**config.mk**
```make
export PLATFORM = ihp-sg13g2
export DESIGN_NAME = mult_out_packer_flat
export DESIGN_NICKNAME = d
export VERILOG_FILES = /design/src/rtl/mult_pkg.sv /design/src/rtl/mult_out_packer_if.sv /design/src/rtl/mult_out_packer_fifo.sv /design/src/rtl/mult_out_packer.sv /design/src/flat_wrapper.sv
export SDC_FILE = /design/constraint.sdc
export NUM_CORES = 1
export LEC_CHECK = 0
export ABC_AREA = 1
export BUFFER_PORTS_ARGS = -buffer_cell sg13g2_buf_2
export CORE_MARGIN = 20
export CORE_UTILIZATION = 30
export CTS_CLUSTER_SIZE = 4
export DETAILED_ROUTE_END_ITERATION = 10
export GPL_TIMING_DRIVEN = 1
export SLEW_MARGIN = 5
export SYNTH_ARGS = -nofsm -noshare
export SYNTH_HDL_FRONTEND = slang
export SYNTH_HIERARCHICAL = 1
export SYNTH_SLANG_ARGS = --single-unit
```
**constraint.sdc**
```tcl
create_clock -name clk -period 2.4 [get_ports clk]
set_input_delay 0.12 -clock clk [delete_from_list [all_inputs] [get_ports clk]]
set_output_delay 0.12 -clock clk [all_outputs]
set_load 0.02 [all_outputs]
```
**src/rtl/mult_pkg.sv**
```systemverilog
// Shared types and defaults for the multiplier output packer.
package mult_pkg;

  localparam int unsigned WORD_W_DEF = 8;
  localparam int unsigned CNT_W_DEF  = 16;
  localparam int unsigned LEN_W_DEF  = $clog2(WORD_W_DEF + 1);

  typedef struct packed {
    logic [WORD_W_DEF-1:0] word;
    logic [LEN_W_DEF-1:0]  len;
    logic [LEN_W_DEF-1:0]  ones;
  } pack_entry_t;

  typedef enum logic [1:0] {
    ST_IDLE,
    ST_FILL,
    ST_FLUSH_WAIT
  } pack_state_t;

endpackage

```
**src/rtl/mult_out_packer_if.sv**
```systemverilog
// Bit-input / packed-word-output bus of the multiplier output packer.
interface mult_out_packer_if
  import mult_pkg::*;
#(
  parameter int unsigned WORD_W = WORD_W_DEF,
  parameter int unsigned CNT_W  = CNT_W_DEF
);
  localparam int unsigned LEN_W = $clog2(WORD_W + 1);

  logic              in_valid;
  logic              in_bit;
  logic              in_ready;
  logic              flush;
  logic              out_valid;
  logic              out_ready;
  logic [WORD_W-1:0] out_word;
  logic [LEN_W-1:0]  out_len;
  logic [LEN_W-1:0]  out_ones;
  logic [CNT_W-1:0]  total_ones;
  logic              total_sat;

  modport master (
    output in_valid, in_bit, flush, out_ready,
    input  in_ready, out_valid, out_word, out_len, out_ones, total_ones, total_sat
  );

  modport slave (
    input  in_valid, in_bit, flush, out_ready,
    output in_ready, out_valid, out_word, out_len, out_ones, total_ones, total_sat
  );
endinterface

```
**src/rtl/mult_out_packer_fifo.sv**
```systemverilog
// Two-entry registered FIFO; entry 0 is the head and feeds the outputs directly.
module pack_fifo2
  import mult_pkg::*;
#(
  parameter type T = pack_entry_t
) (
  input  logic clk,
  input  logic rst,
  input  logic push,
  input  logic pop,
  input  T     din,
  output T     head,
  output logic valid,
  output logic full,
  output logic empty
);
  T           e1;
  logic [1:0] cnt, cnt_next;

  always_comb begin
    cnt_next = cnt;
    if (push && !pop)      cnt_next = cnt + 2'd1;
    else if (!push && pop) cnt_next = cnt - 2'd1;
  end

  // e1 is kept zero whenever it is not occupied, so shifting it into the head clears it
  always_ff @(posedge clk) begin
    if (rst) begin
      head  <= '0;
      e1    <= '0;
      cnt   <= 2'd0;
      valid <= 1'b0;
      full  <= 1'b0;
      empty <= 1'b1;
    end else begin
      if (pop) begin
        head <= (push && cnt == 2'd1) ? din : e1;
        e1   <= (push && cnt == 2'd2) ? din : '0;
      end else if (push) begin
        if (cnt == 2'd0) head <= din;
        else             e1   <= din;
      end
      cnt   <= cnt_next;
      valid <= (cnt_next != 2'd0);
      full  <= (cnt_next == 2'd2);
      empty <= (cnt_next == 2'd0);
    end
  end
endmodule

```
**src/rtl/mult_out_packer.sv**
```systemverilog
// Packs the multiplier's serial product bits LSB-first into words with length and popcount.
module mult_out_packer
  import mult_pkg::*;
#(
  parameter int unsigned WORD_W = WORD_W_DEF,
  parameter int unsigned CNT_W  = CNT_W_DEF
) (
  input logic              clk,
  input logic              rst,
  mult_out_packer_if.slave bus
);
  localparam int unsigned      LEN_W   = $clog2(WORD_W + 1);
  localparam logic [CNT_W-1:0] CNT_MAX = '1;

  typedef struct packed {
    logic [WORD_W-1:0] word;
    logic [LEN_W-1:0]  len;
    logic [LEN_W-1:0]  ones;
  } entry_t;

  pack_state_t       state, state_next;
  logic [WORD_W-1:0] shift, shift_acc, shift_next;
  logic [LEN_W-1:0]  idx, idx_acc, idx_next;
  logic [LEN_W-1:0]  ones, ones_acc, ones_next;
  logic              accept, word_done, pend, pop, slot, push, in_ready_next;
  logic              fifo_valid, fifo_full, fifo_empty;
  entry_t            push_entry, head;

  assign accept = bus.in_valid & bus.in_ready;
  assign pop    = bus.out_ready & ~fifo_empty;

  // Next-state and push decision; a pending flush only survives while the queue is full
  always_comb begin
    shift_acc     = shift;
    idx_acc       = idx;
    ones_acc      = ones;
    if (accept) begin
      shift_acc = shift | (WORD_W'(bus.in_bit) << idx);
      idx_acc   = idx + LEN_W'(1);
      ones_acc  = ones + LEN_W'(bus.in_bit);
    end
    word_done     = accept && (idx_acc == LEN_W'(WORD_W));
    pend          = (state == ST_FLUSH_WAIT) || bus.flush;
    slot          = !fifo_full || pop;
    push          = word_done || (pend && (idx_acc != '0) && slot);
    push_entry.word = shift_acc;
    push_entry.len  = idx_acc;
    push_entry.ones = ones_acc;
    shift_next    = push ? '0 : shift_acc;
    idx_next      = push ? '0 : idx_acc;
    ones_next     = push ? '0 : ones_acc;
    in_ready_next = !(fifo_full && !pop);
    state_next    = ST_IDLE;
    if (pend && !push && (idx_acc != '0)) state_next = ST_FLUSH_WAIT;
    else if (idx_next != '0)              state_next = ST_FILL;
  end

  always_ff @(posedge clk) begin
    if (rst) state <= ST_IDLE;
    else     state <= state_next;
  end

  always_ff @(posedge clk) begin
    if (rst) begin
      shift          <= '0;
      idx            <= '0;
      ones           <= '0;
      bus.in_ready   <= 1'b1;
      bus.total_ones <= '0;
      bus.total_sat  <= 1'b0;
    end else begin
      shift        <= shift_next;
      idx          <= idx_next;
      ones         <= ones_next;
      bus.in_ready <= in_ready_next;
      if (accept && bus.in_bit && (bus.total_ones != CNT_MAX)) begin
        bus.total_ones <= bus.total_ones + CNT_W'(1);
        if (bus.total_ones == CNT_MAX - CNT_W'(1)) bus.total_sat <= 1'b1;
      end
    end
  end

  pack_fifo2 #(.T(entry_t)) u_fifo (
    .clk   (clk),
    .rst   (rst),
    .push  (push),
    .pop   (pop),
    .din   (push_entry),
    .head  (head),
    .valid (fifo_valid),
    .full  (fifo_full),
    .empty (fifo_empty)
  );

  assign bus.out_valid = fifo_valid;
  assign bus.out_word  = head.word;
  assign bus.out_len   = head.len;
  assign bus.out_ones  = head.ones;
endmodule

```
**src/flat_wrapper.sv**
```systemverilog
// flat-port wrapper written by rule: the top's interface ports become plain ports
module mult_out_packer_flat import mult_pkg::*;
#(
  parameter int unsigned WORD_W = WORD_W_DEF,
  parameter int unsigned CNT_W  = CNT_W_DEF
)
  (clk, rst, bus_in_valid, bus_in_bit, bus_flush, bus_out_ready, bus_in_ready, bus_out_valid, bus_out_word, bus_out_len, bus_out_ones, bus_total_ones, bus_total_sat);
  mult_out_packer_if #(.WORD_W(WORD_W), .CNT_W(CNT_W)) bus_i ();
  input logic clk;
  input logic rst;
  input wire logic [$bits(bus_i.in_valid)-1:0] bus_in_valid;
  input wire logic [$bits(bus_i.in_bit)-1:0] bus_in_bit;
  input wire logic [$bits(bus_i.flush)-1:0] bus_flush;
  input wire logic [$bits(bus_i.out_ready)-1:0] bus_out_ready;
  output wire logic [$bits(bus_i.in_ready)-1:0] bus_in_ready;
  output wire logic [$bits(bus_i.out_valid)-1:0] bus_out_valid;
  output wire logic [$bits(bus_i.out_word)-1:0] bus_out_word;
  output wire logic [$bits(bus_i.out_len)-1:0] bus_out_len;
  output wire logic [$bits(bus_i.out_ones)-1:0] bus_out_ones;
  output wire logic [$bits(bus_i.total_ones)-1:0] bus_total_ones;
  output wire logic [$bits(bus_i.total_sat)-1:0] bus_total_sat;
  assign bus_i.in_valid = bus_in_valid;
  assign bus_i.in_bit = bus_in_bit;
  assign bus_i.flush = bus_flush;
  assign bus_i.out_ready = bus_out_ready;
  assign bus_in_ready = bus_i.in_ready;
  assign bus_out_valid = bus_i.out_valid;
  assign bus_out_word = bus_i.out_word;
  assign bus_out_len = bus_i.out_len;
  assign bus_out_ones = bus_i.out_ones;
  assign bus_total_ones = bus_i.total_ones;
  assign bus_total_sat = bus_i.total_sat;
  mult_out_packer #(.WORD_W(WORD_W), .CNT_W(CNT_W)) u_core (.clk(clk), .rst(rst), .bus(bus_i));
endmodule
```
==> results of run 1 <==
## placed cells by master (no fill, tap or decap)
cell type,instances
sg13g2_a21oi_2,1
sg13g2_nor3_2,3
sg13g2_inv_4,1
sg13g2_nand3_1,37
sg13g2_buf_16,16
sg13g2_nor2_2,16
sg13g2_nor2b_1,27
sg13g2_buf_1,25
sg13g2_inv_2,3
sg13g2_buf_8,1
sg13g2_dfrbpq_1,73
sg13g2_xor2_1,1
sg13g2_nor2b_2,28
sg13g2_o21ai_1,30
sg13g2_and2_1,5
sg13g2_tiehi,73
sg13g2_nor3_1,12
sg13g2_xnor2_1,3
sg13g2_nand2_2,3
sg13g2_inv_1,56
sg13g2_nor4_1,1
sg13g2_nand2_1,50
sg13g2_a21o_1,2
sg13g2_nor2_1,37
sg13g2_a21oi_1,40
sg13g2_nand2b_1,2
sg13g2_and3_1,2
sg13g2_nand4_1,2
sg13g2_buf_2,40
## sequential cells by signal, indices dropped and copies added (netlist names)
register,flops
u_core/u_fifo/head,16
u_core/idx,4
u_core/u_fifo/e1,16
u_core/ones,4
u_core/bus.in_ready,1
u_core/state,2
u_core/bus.total_sat,1
u_core/shift,8
u_core/u_fifo/valid,1
u_core/u_fifo/cnt,2
u_core/u_fifo/empty,1
u_core/bus.total_ones,16
u_core/u_fifo/full,1
## worst max-delay path, cell delays in order (launching register included)
cell and delay [ns]:
sg13g2_dfrbpq_1 0.22, sg13g2_nand3_1 0.16, sg13g2_nand2_1 0.06, sg13g2_nand2_1 0.10, sg13g2_nand2_1 0.08, sg13g2_nor2_2 0.05
sg13g2_nand2_2 0.04, sg13g2_nand3_1 0.16, sg13g2_and2_1 0.13, sg13g2_inv_1 0.12, sg13g2_inv_1 0.07, sg13g2_o21ai_1 0.15
sg13g2_buf_1 0.22, sg13g2_o21ai_1 0.10, sg13g2_nor2_1 0.07
## where the power goes
group          total, µW  internal (µW)  switching [µW]
Combinational        724            277             447
Clock               1420           1000             416
Sequential          1990           1930            66.7
## path summary, 6_finish.rpt
check | slack [ns] | cells past startpoint | endpoint | from
setup reg to reg | 0.55 | 14 | u_core/u_fifo/e1[12]$_SDFFE_PP0P_ | u_core/idx[0]$_SDFF_PP0_
hold reg to reg | 0.30 | 2 | u_core/bus.total_sat$_SDFFE_PP0P_ | u_core/bus.total_sat$_SDFFE_PP0P_
hold / removal | 0.06 | 3 | u_core/u_fifo/head[1]$_SDFFE_PP0P_ | rst
setup / recovery | 0.55 | 14 | u_core/u_fifo/e1[12]$_SDFFE_PP0P_ | u_core/idx[0]$_SDFF_PP0_
## layer usage
layer	GRT usage, %	share of wire, %	up-vias
Metal1	-	-	1696
Metal2	12.3	59	1298
Metal4	0.0489	0.84	0
Metal5	0	0	-
Metal3	7.21	40	21
## cell families after synthesis
| logic type | count (synthesis) | synth area share [%] |
|---|---|---|
| simple gates | 225 | 29.6 |
| compound gates | 73 | 9.73 |
| flops | 73 | 51.5 |
| buf+inv | 71 | 8.10 |
| xor+xnor | 4 | 0.837 |
| other cells | 2 | 0.209 |
## cell type report
type | count | share of cell area, %
multi-input cells | 302 | 32.7
tie cells | 73 | 6.22
clock buffers | 17 | 8.79
inverters | 53 | 3.51
repair buffers | 65 | 6.39
clock inverters | 7 | 0.447
flip-flops and latches | 73 | 42.0
## through the flow
stage | hold WS (ns) | area (µm²)
final | 0.0606 | 8520
after global routing | 0.0605 | 8520
after CTS | 0.0682 | 8520
after detailed placement | 0.296 | 7740
after global placement | 0.290 | 7740
after floorplan | 0.179 | 7460
==> out/results.ini, run 1 <==
[outcome]
outcome=finished, violations left
violations=fanout limit

[synthesis]
synth_seq_area_share_pct=51.5
netlist_area_um2=6940
postSynthRegisterBits=73
synth_area_leaders=sg13g2_dfrbpq_1, sg13g2_a21oi_1, sg13g2_nand2_1
syn_avg_cell_area_um2=15.5
yosys_warnings=5
synth_cells=448
synth.most_common_cell=sg13g2_dfrbpq_1
synth_top_cell_area_share_pct=51.5
postSynth.topFlopCell=sg13g2_dfrbpq_1
synth.cells.most_frequent=sg13g2_dfrbpq_1, sg13g2_nand2_1, sg13g2_inv_1, sg13g2_a21oi_1
yosys.area.top_type=sg13g2_dfrbpq_1
ys_types=30

[route]
drt-initial-drc-count=112
viasPerCell=5.11
detail_route.drc_violations=0
metal4_length_um=102
detailroute.via_count=3015
wire_per_inst_um=20.6
detail-route-antenna-nets=0
metal3WireLength_mm=4.87
detail_route.wirelength_mm=12.2
drt_pass1_iterations=6
routedLengthmetal2_mm=7.21

[floorplanning]
tap_cells=0
die_area_um2=36900
fp.coreArea_um2=22400
chipWidth_um=192
rows=39
die_y_um=192
floorplan.initialDensity_pct=31.0
num_io_pins=41

[timing]
post-route-worst-setup-slack_ns=0.548
timing_hold_violations_final=0
setup-violations-final=0
tns_ns=0
timing.final.max_slew_violations=0
fin_crit_sh_pct=77.2
slew_headroom_pct=86.5
tightest_slew_ns=0.339
final_period_minus_worst_setup_slack_ns=1.85
fmax_ghz=0.540
rsz0062_at_grt=no
clock-skew-final_ns=0.0113
fanout_violations=1

[placed_design]
globalplace.congestion=0.486
place.detailed.hpwl_mm=9.55
pre_cts_ws_ns=0.545
port_buffer_count=40
dpl.cell_count=566

[grt]
pin_count_of_the_biggest_net_entering_global_routing=17
track_usage_pct=4.74
grt_overflow=0
first_global_vias=3143
wire_length_of_the_first_global_routing_pass_mm=19.7
grt_antenna_before_repair=0

[cells_and_area]
area_taken_by_flip_flops_and_latches_um2=3580
multi_input_area_um2=2790
insertedDiodeCount=0
nFillCells=1457
post-route-util_pct=38.1
syn2layout_area_growth_pct=22.8
post_route_cells_drive_above_1_share_pct=19.0
fin_nets=591
post_layout_nonfiller_instances=590

[setup_path]
timing.critical_path.arrival_ns=2.02
timing.critical_path.from_type=flip-flop
crit_path_required_time_ns=2.57
critPathCaptureType=flip-flop
crit_fanout=8
worst-setup-path-type=reg -> reg

[clock_network]
cts-buffers-inserted=17
postCtsSetupBuffers=0
cts.sink_count=73
cts_resized=0
max-clock-path-buffers=2
cts_tree=built
cts_root_buffer=sg13g2_buf_8
cts-htree-levels=4
clkLatencyLatePin_ns=0.30
clkTransAtPathRegs_ns=0.03
ctsHoldBuffers=0

[pwr]
fin_total_pwr_uw=4140
cellPowerDensity_nw_per_um2=485
irDropWorstVdd_mv=6.86
power_leakage_uw=0.900

[worst_hold_path]
min-delay-path-class=in -> reg

[run]
timing.max_cap.violations=0

No activity file was read; power rests on OpenSTA's default activity.
==> run 2: changes to the inputs <==
- ABC_AREA: 1 -> 0
- clock period: 2.4 -> 1.9 ns (I/O delays scaled with it)
==> out/results.ini, run 2 <==
[outcome]
outcome=finished, violations left
violations=fanout limit

[timing]
tns_ns=0  ; unchanged
clock-skew-final_ns=0.0103  ; -0.000987 ns
timing.hold.ws_ns=0.0228  ; -0.0378 ns
fanout_violations=1  ; unchanged
timing.final.max_slew_violations=0  ; unchanged
tightest_slew_ns=0.330  ; -0.00853 ns
fmax_ghz=0.584  ; +8.1%
timing_hold_violations_final=0  ; unchanged
final_period_minus_worst_setup_slack_ns=1.71  ; -0.139 ns
fin_crit_sh_pct=90.2  ; +13 points
setup-violations-final=0  ; unchanged
slew_headroom_pct=86.8  ; +0.34 points
rsz0062_at_grt=no

[synthesis]
synth_top_cell_area_share_pct=53.8  ; +2.3 points
main_combinational_cell_family_by_area_after_synthesis=simple AND/OR/NAND/NOR gates
ys_types=36  ; +20%
synth_cells=390  ; -13%
synth_area_leaders=sg13g2_dfrbpq_1, sg13g2_nor3_1, sg13g2_nor2_1
yosys.area.top_type=sg13g2_dfrbpq_1
yosys.area_share.simple_pct=23.0  ; -6.6 points
postSynth.topFlopCell=sg13g2_dfrbpq_1
syn_avg_cell_area_um2=17.0  ; +10%
synth.most_common_cell=sg13g2_dfrbpq_1
yosys_warnings=5  ; unchanged
synth_mux_area_share_pct=1.37  ; +1.4 points
synth-compound-area-share_pct=11.7  ; +1.9 points
postSynthRegisterBits=73  ; unchanged
synth_seq_area_share_pct=53.8  ; +2.3 points
synth.cells.most_frequent=sg13g2_dfrbpq_1, sg13g2_inv_1, sg13g2_nor2_1, sg13g2_nor3_1, sg13g2_a21oi_1
netlist_area_um2=6650  ; -4.2%
synth_xor_area_share_pct=2.40  ; +1.6 points

[setup_path]
timing.critical_path.arrival_ns=1.89  ; -0.13 ns
critical_path.slowest_cell=sg13g2_dfrbpq_1
crit_path_required_time_ns=2.07  ; -0.50 ns
timing.critical_path.from_type=flip-flop
crit_start=u_core/bus.in_ready$_SDFF_PP1_
crit_path_cell_trace=and2_1 -> nand4_1 -> and3_2 -> or2_1 -> nand3b_1 -> buf_4 -> nand2_2 -> buf_4 -> a221oi_1 -> nor3_1
worst-setup-path-type=reg -> reg
timing.rr.start=u_core/bus.in_ready$_SDFF_PP1_
crit_fanout=8  ; unchanged
critPathCaptureType=flip-flop
delay_contributed_by_the_slowest_stage_of_the_critical_path_ns=0.24  ; +0.02 ns
path_common_cell=sg13g2_buf_4

[route]
drt_pass1_iterations=4  ; -2
detail_route.drc_violations=0  ; unchanged
detailroute.via_count=3104  ; +3.0%
detail_route.wirelength_mm=12.2  ; +0.28%
detail-route-antenna-nets=0  ; unchanged
viasPerCell=5.82  ; +14%
drt-initial-drc-count=210  ; +88%
wire_per_inst_um=22.9  ; +11%

[cells_and_area]
syn2layout_area_growth_pct=24.7
mostFrequentLayoutCells=sg13g2_dfrbpq_1, sg13g2_tiehi, sg13g2_inv_1
insertedDiodeCount=0  ; unchanged
post_layout_nonfiller_instances=533  ; -9.7%
post_route_cells_drive_above_1_share_pct=12.6  ; -6.4 points
reg.largest.list=u_core/bus.total_ones: 16 flops, u_core/u_fifo/e1: 16 flops, u_core/u_fifo/head: 16 flops
fin_nets=534  ; -9.6%

[grt]
track_usage_pct=4.80  ; +0.066 points
grt_antenna_before_repair=0  ; unchanged
first_global_vias=3131  ; -0.38%
grt_overflow=0  ; unchanged
wire_length_of_the_first_global_routing_pass_mm=19.7  ; about the same
pin_count_of_the_biggest_net_entering_global_routing=17  ; unchanged

[clock_network]
cts.sink_count=73  ; unchanged
clkTransAtPathRegs_ns=0.03  ; about the same
cts_tree=built
cts-buffers-inserted=17  ; unchanged
ctsHoldBuffers=0  ; unchanged
clkLatencyLatePin_ns=0.30  ; about the same
cts-htree-levels=4  ; unchanged
max-clock-path-buffers=2  ; unchanged
cts_root_buffer=sg13g2_buf_8

[pwr]
power_leakage_uw=0.859  ; -4.6%
cellPowerDensity_nw_per_um2=605  ; +25%
irDropWorstVdd_mv=14.0  ; +100%

[floorplanning]
die_y_um=189  ; -1.7%
rows=38  ; -2.6%
die_area_um2=35700  ; -3.4%
fp.coreArea_um2=21300  ; -4.7%
chipWidth_um=189  ; -1.7%
num_io_pins=41  ; unchanged
floorplan.initialDensity_pct=31.2  ; +0.16 points
tap_cells=0  ; unchanged

[placed_design]
dpl.cell_count=505  ; -11%
port_buffer_count=40  ; unchanged
globalplace.congestion=0.468  ; -3.8%
place.detailed.hpwl_mm=9.22  ; -3.4%

[worst_hold_path]
min-delay-path-class=in -> reg
hold_wc_startpoint=rst

[run]
timing.max_cap.violations=0  ; unchanged

-- run 2: changes by cell type after synthesis, sizes merged, moves of 17 or more --
cell | previous run | this run
a22oi | 0 | 18
nand2 | 53 | 14
nand3 | 37 | 8
nor2 | 53 | 36
nor2b | 55 | 8
nor3 | 15 | 32
o21ai | 30 | 10
-- run 2: cell families (layout without fill, tap and decap cells) --
family                    Yosys count  after routing
other                               2             73
and+or+nand+nor                   163            163
DFF                                73             73
AOI/OAI and AO/OA                  71             71
buffers and inverters              65            137
xor gates and xnor gates           11             11
muxes                               5              5
-- run 2: per-stage QoR --
stage | total power [µW] | worst slack, ns | instance area [µm²] | utilization [%]
2_1_floorplan | 3020 | 0.295 | 7160 | -
3_3_place_gp | 3220 | 0.224 | 7460 | 35.0
3_5_place_dp | 3230 | 0.105 | 7460 | 35.0
4_1_cts | 5050 | 0.0709 | 8250 | 38.7
5_1_grt | 5230 | 0.0418 | 8290 | 38.9
6_report | 5020 | 0.187 | 8290 | 38.9
-- run 2: layout make-up --
cell class / count / area, µm²
clock buffers: 17 / 749
clock inverters: 7 / 38.1
repair buffers: 74 / 626
fillers: 1324 / 13000
multi-input cells: 250 / 2550
inverters: 39 / 212
tie cells: 73 / 530
flip-flops and latches: 73 / 3580
-- run 2: worst max-delay path: cells and delay by family, from the launching register on --
kind | cells | cell delay [ns]
DFF | 1 | 0.24
AOI/OAI and AO/OA | 1 | 0.19
buffers and inverters | 2 | 0.25
and+or+nand+nor | 7 | 0.90
-- run 2: routing by layer --
layer	routed length [µm]	global-route usage [%]	vias to the layer above
Metal3	4770	6.70	79
Metal1	-	-	1635
Metal5	7	0	-
Metal2	7100	13.3	1388
Metal4	336	0	2
-- run 2: worst paths after layout --
path / end / slack (ns) / cells past startpoint
setup / recovery: u_core/u_fifo/head[12]$_SDFFE_PP0P_ / 0.19 / 10
hold / removal: u_core/ones[2]$_SDFF_PP0_ / 0.02 / 2
setup reg to reg: u_core/u_fifo/head[12]$_SDFFE_PP0P_ / 0.19 / 10
hold reg to reg: u_core/bus.total_sat$_SDFFE_PP0P_ / 0.29 / 2
-- run 2: power breakdown --
part / switching, µW / internal (µW)
sequential: 84.1 / 2350
combinational: 498 / 286
clock: 525 / 1270
total: 1110 / 3910
-- run 2: what timing repair did --
item                       in CTS  in global routing
setup endpoints to repair       0                 24
setup buffers                   0                  4
gates resized for setup         0                  0
==> run 3: changes to the inputs <==
- SYNTH_HIERARCHICAL: 1 -> default
==> out/results.ini, run 3 <==
[outcome]
outcome=finished, violations left
violations=fanout limit

[placed_design]
place.detailed.hpwl_mm=8.48  ; -8.0%
globalplace.congestion=0.453  ; -3.1%
dpl.cell_count=470  ; -6.9%
port_buffer_count=40  ; unchanged

[setup_path]
timing.critical_path.arrival_ns=1.91  ; +0.02 ns
worst_setup_path_endpoint=u_core.u_fifo.head[10]$_SDFFE_PP0P_
timing.critical_path.from_type=flip-flop
worst-setup-path-type=reg -> reg
regToRegEndpoint=u_core.u_fifo.head[10]$_SDFFE_PP0P_
timing.rr.start=u_core.idx[0]$_SDFF_PP0_
critPathCaptureType=flip-flop
crit_fanout=8  ; unchanged
r2r_setup_slack_ns=0.17  ; -0.02 ns
rr_worst_depth=7  ; -3
crit_path_required_time_ns=2.08  ; about the same
crit_start=u_core.idx[0]$_SDFF_PP0_

[route]
detail_route.wirelength_mm=10.9  ; -11%
drt-initial-drc-count=128  ; -39%
wire_per_inst_um=22.0  ; -4.0%
detail_route.drc_violations=0  ; unchanged
viasPerCell=5.40  ; -7.3%
drt_pass1_iterations=4  ; unchanged
routedLengthmetal2_mm=6.61  ; -6.9%
detailroute.via_count=2679  ; -14%
metal3WireLength_mm=4.17  ; -13%
metal4_length_um=131  ; -61%
detail-route-antenna-nets=0  ; unchanged

[clock_network]
cts.sink_count=73  ; unchanged
clkLatencyLatePin_ns=0.30  ; about the same
clkTransAtPathRegs_ns=0.03  ; about the same
cts_tree=built
cts-buffers-inserted=17  ; unchanged
cts_root_buffer=sg13g2_buf_8
cts_resized=0  ; unchanged
postCtsSetupBuffers=0  ; unchanged
max-clock-path-buffers=2  ; unchanged
ctsHoldBuffers=0  ; unchanged
cts-htree-levels=4  ; unchanged

[run]
timing.max_cap.violations=0  ; unchanged

[pwr]
cellPowerDensity_nw_per_um2=535  ; -12%
power_leakage_uw=0.851  ; -0.92%
irDropWorstVdd_mv=4.43  ; -68%

[timing]
fmax_ghz=0.578  ; -0.89%
timing.final.max_slew_violations=0  ; unchanged
setup-violations-final=0  ; unchanged
slew_headroom_pct=77.9  ; -8.9 points
final_period_minus_worst_setup_slack_ns=1.73  ; +0.0153 ns
rsz0062_at_grt=no
timing_hold_violations_final=0  ; unchanged
clock-skew-final_ns=0.00744  ; -0.00290 ns
fin_crit_sh_pct=91.0  ; +0.81 points
fanout_violations=1  ; unchanged
tightest_slew_ns=0.554  ; +0.223 ns
tns_ns=0  ; unchanged

[synthesis]
synth_mux_area_share_pct=5.06  ; +3.7 points
synth.most_common_cell=sg13g2_dfrbpq_1
postSynth.topFlopCell=sg13g2_dfrbpq_1
netlist_area_um2=6460  ; -2.8%
yosys.area_share.simple_pct=19.9  ; -3.1 points
synth_xor_area_share_pct=4.72  ; +2.3 points
synth.cells.most_frequent=sg13g2_dfrbpq_1, sg13g2_nand2_1, sg13g2_nor2_1, sg13g2_a21o_1
postSynthRegisterBits=73  ; unchanged
syn_avg_cell_area_um2=18.1  ; +6.4%
synth-compound-area-share_pct=10.2  ; -1.4 points
synth_top_cell_area_share_pct=55.4  ; +1.6 points
synth_cells=356  ; -8.7%
ys_types=31  ; -14%
yosys.area.top_type=sg13g2_dfrbpq_1
main_combinational_cell_family_by_area_after_synthesis=simple AND/OR/NAND/NOR gates
synth_seq_area_share_pct=55.4  ; +1.6 points
yosys_warnings=1  ; -4
synth_area_leaders=sg13g2_dfrbpq_1, sg13g2_a21o_1, sg13g2_mux2_1

[cells_and_area]
mostFrequentLayoutCells=sg13g2_dfrbpq_1, sg13g2_tiehi, sg13g2_buf_2
syn2layout_area_growth_pct=25.6
insertedDiodeCount=0  ; unchanged
fin_nets=497  ; -6.9%
post_route_cells_drive_above_1_share_pct=13.1  ; +0.53 points
reg.largest.list=u_core.bus.total_ones: 16 flops, u_core.u_fifo.e1: 16 flops, u_core.u_fifo.head: 16 flops
post_layout_nonfiller_instances=496  ; -6.9%
nFillCells=1326  ; +0.15%

[floorplanning]
chipWidth_um=187  ; -1.1%
rows=38  ; unchanged
die_y_um=187  ; -1.1%
tap_cells=0  ; unchanged
floorplan.initialDensity_pct=30.7  ; -0.49 points
die_area_um2=34900  ; -2.2%
num_io_pins=41  ; unchanged
fp.coreArea_um2=21000  ; -1.3%

[grt]
pin_count_of_the_biggest_net_entering_global_routing=17  ; unchanged
grt_antenna_before_repair=0  ; unchanged
wire_length_of_the_first_global_routing_pass_mm=17.5  ; -11%
first_global_vias=2725  ; -13%
grt_overflow=0  ; unchanged
track_usage_pct=4.53  ; -0.27 points

[worst_hold_path]
min-delay-path-class=in -> reg
holdPathStages=3  ; +1

==> run 3: cell types whose count changed in the layout (fill, tap and decap cells not counted), moves of 15 or more <==
cell	previous run	this run
sg13g2_inv_1	46	30
sg13g2_nand2_1	13	36
sg13g2_nor3_1	32	6
sg13g2_a21oi_1	24	5
sg13g2_a21o_1	2	26
sg13g2_buf_1	31	13
sg13g2_a22oi_1	18	3
==> run 3: routing by layer <==
layer / share of wire, % / GRT usage [%]
Metal5: 0 / 0
Metal4: 1.2 / 0
Metal3: 38 / 6.22
Metal2: 61 / 12.6
==> run 3: cell families after synthesis <==
family / count (synthesis)
and+or+nand+nor: 145
DFF: 73
AOI/OAI and AO/OA: 60
buffers and inverters: 38
xor gates and xnor gates: 21
muxes: 18
other: 1
==> run 3: area by class of cell <==
class	instances	area (µm²)	area share (%)
Clock buffer	17	749	9.24
Inverter	23	125	1.54
Multi-Input combinational cell	244	2580	31.8
Timing Repair Buffer	59	512	6.31
Clock inverter	7	38.1	0.470
Sequential cell	73	3580	44.1
Tie cell	73	530	6.53
==> run 3: worst min path at each step <==
| stage | from | end | slack (ns) |
|---|---|---|---|
| detailed placement | u_core.bus.total_sat$_SDFFE_PP0P_ | u_core.bus.total_sat$_SDFFE_PP0P_ | 0.28 |
| finish | rst | u_core.u_fifo.head[2]$_SDFFE_PP0P_ | 0.06 |
| CTS | rst | u_core.u_fifo.head[2]$_SDFFE_PP0P_ | 0.05 |
| global route | rst | u_core.u_fifo.head[2]$_SDFFE_PP0P_ | 0.05 |
| floorplan | u_core.u_fifo.full$_SDFF_PP0_ | u_core.bus.in_ready$_SDFF_PP1_ | 0.24 |
| global placement | u_core.bus.total_sat$_SDFFE_PP0P_ | u_core.bus.total_sat$_SDFFE_PP0P_ | 0.28 |
==> run 3: where the power goes <==
| part | switching, µW | internal (µW) | total (µW) |
|---|---|---|---|
| logic | 214 | 137 | 350 |
| registers | 29.2 | 2160 | 2190 |
| clock network | 524 | 1270 | 1790 |
==> run 3: worst max-delay path, cell delays in order (launching register included) <==
cell             delay, ns
sg13g2_dfrbpq_1       0.22
sg13g2_and2_1         0.14
sg13g2_nand4_1        0.11
sg13g2_nand2_1        0.10
sg13g2_o21ai_1        0.46
sg13g2_buf_2          0.28
sg13g2_mux2_1         0.19
sg13g2_a21o_1         0.12
==> run 3: per-stage QoR <==
step	util [%]	cell area, µm²	power, µW	hold WS (ns)	setup WS [ns]
after floorplan	-	6980	2480	0.239	0.495
after global placement	34.7	7300	2550	0.275	0.136
final	38.6	8110	4340	0.0617	0.171
after global routing	38.6	8110	4470	0.0498	0.0157
after detailed placement	34.7	7300	2560	0.283	0.130
after CTS	38.5	8090	4370	0.0467	0.110
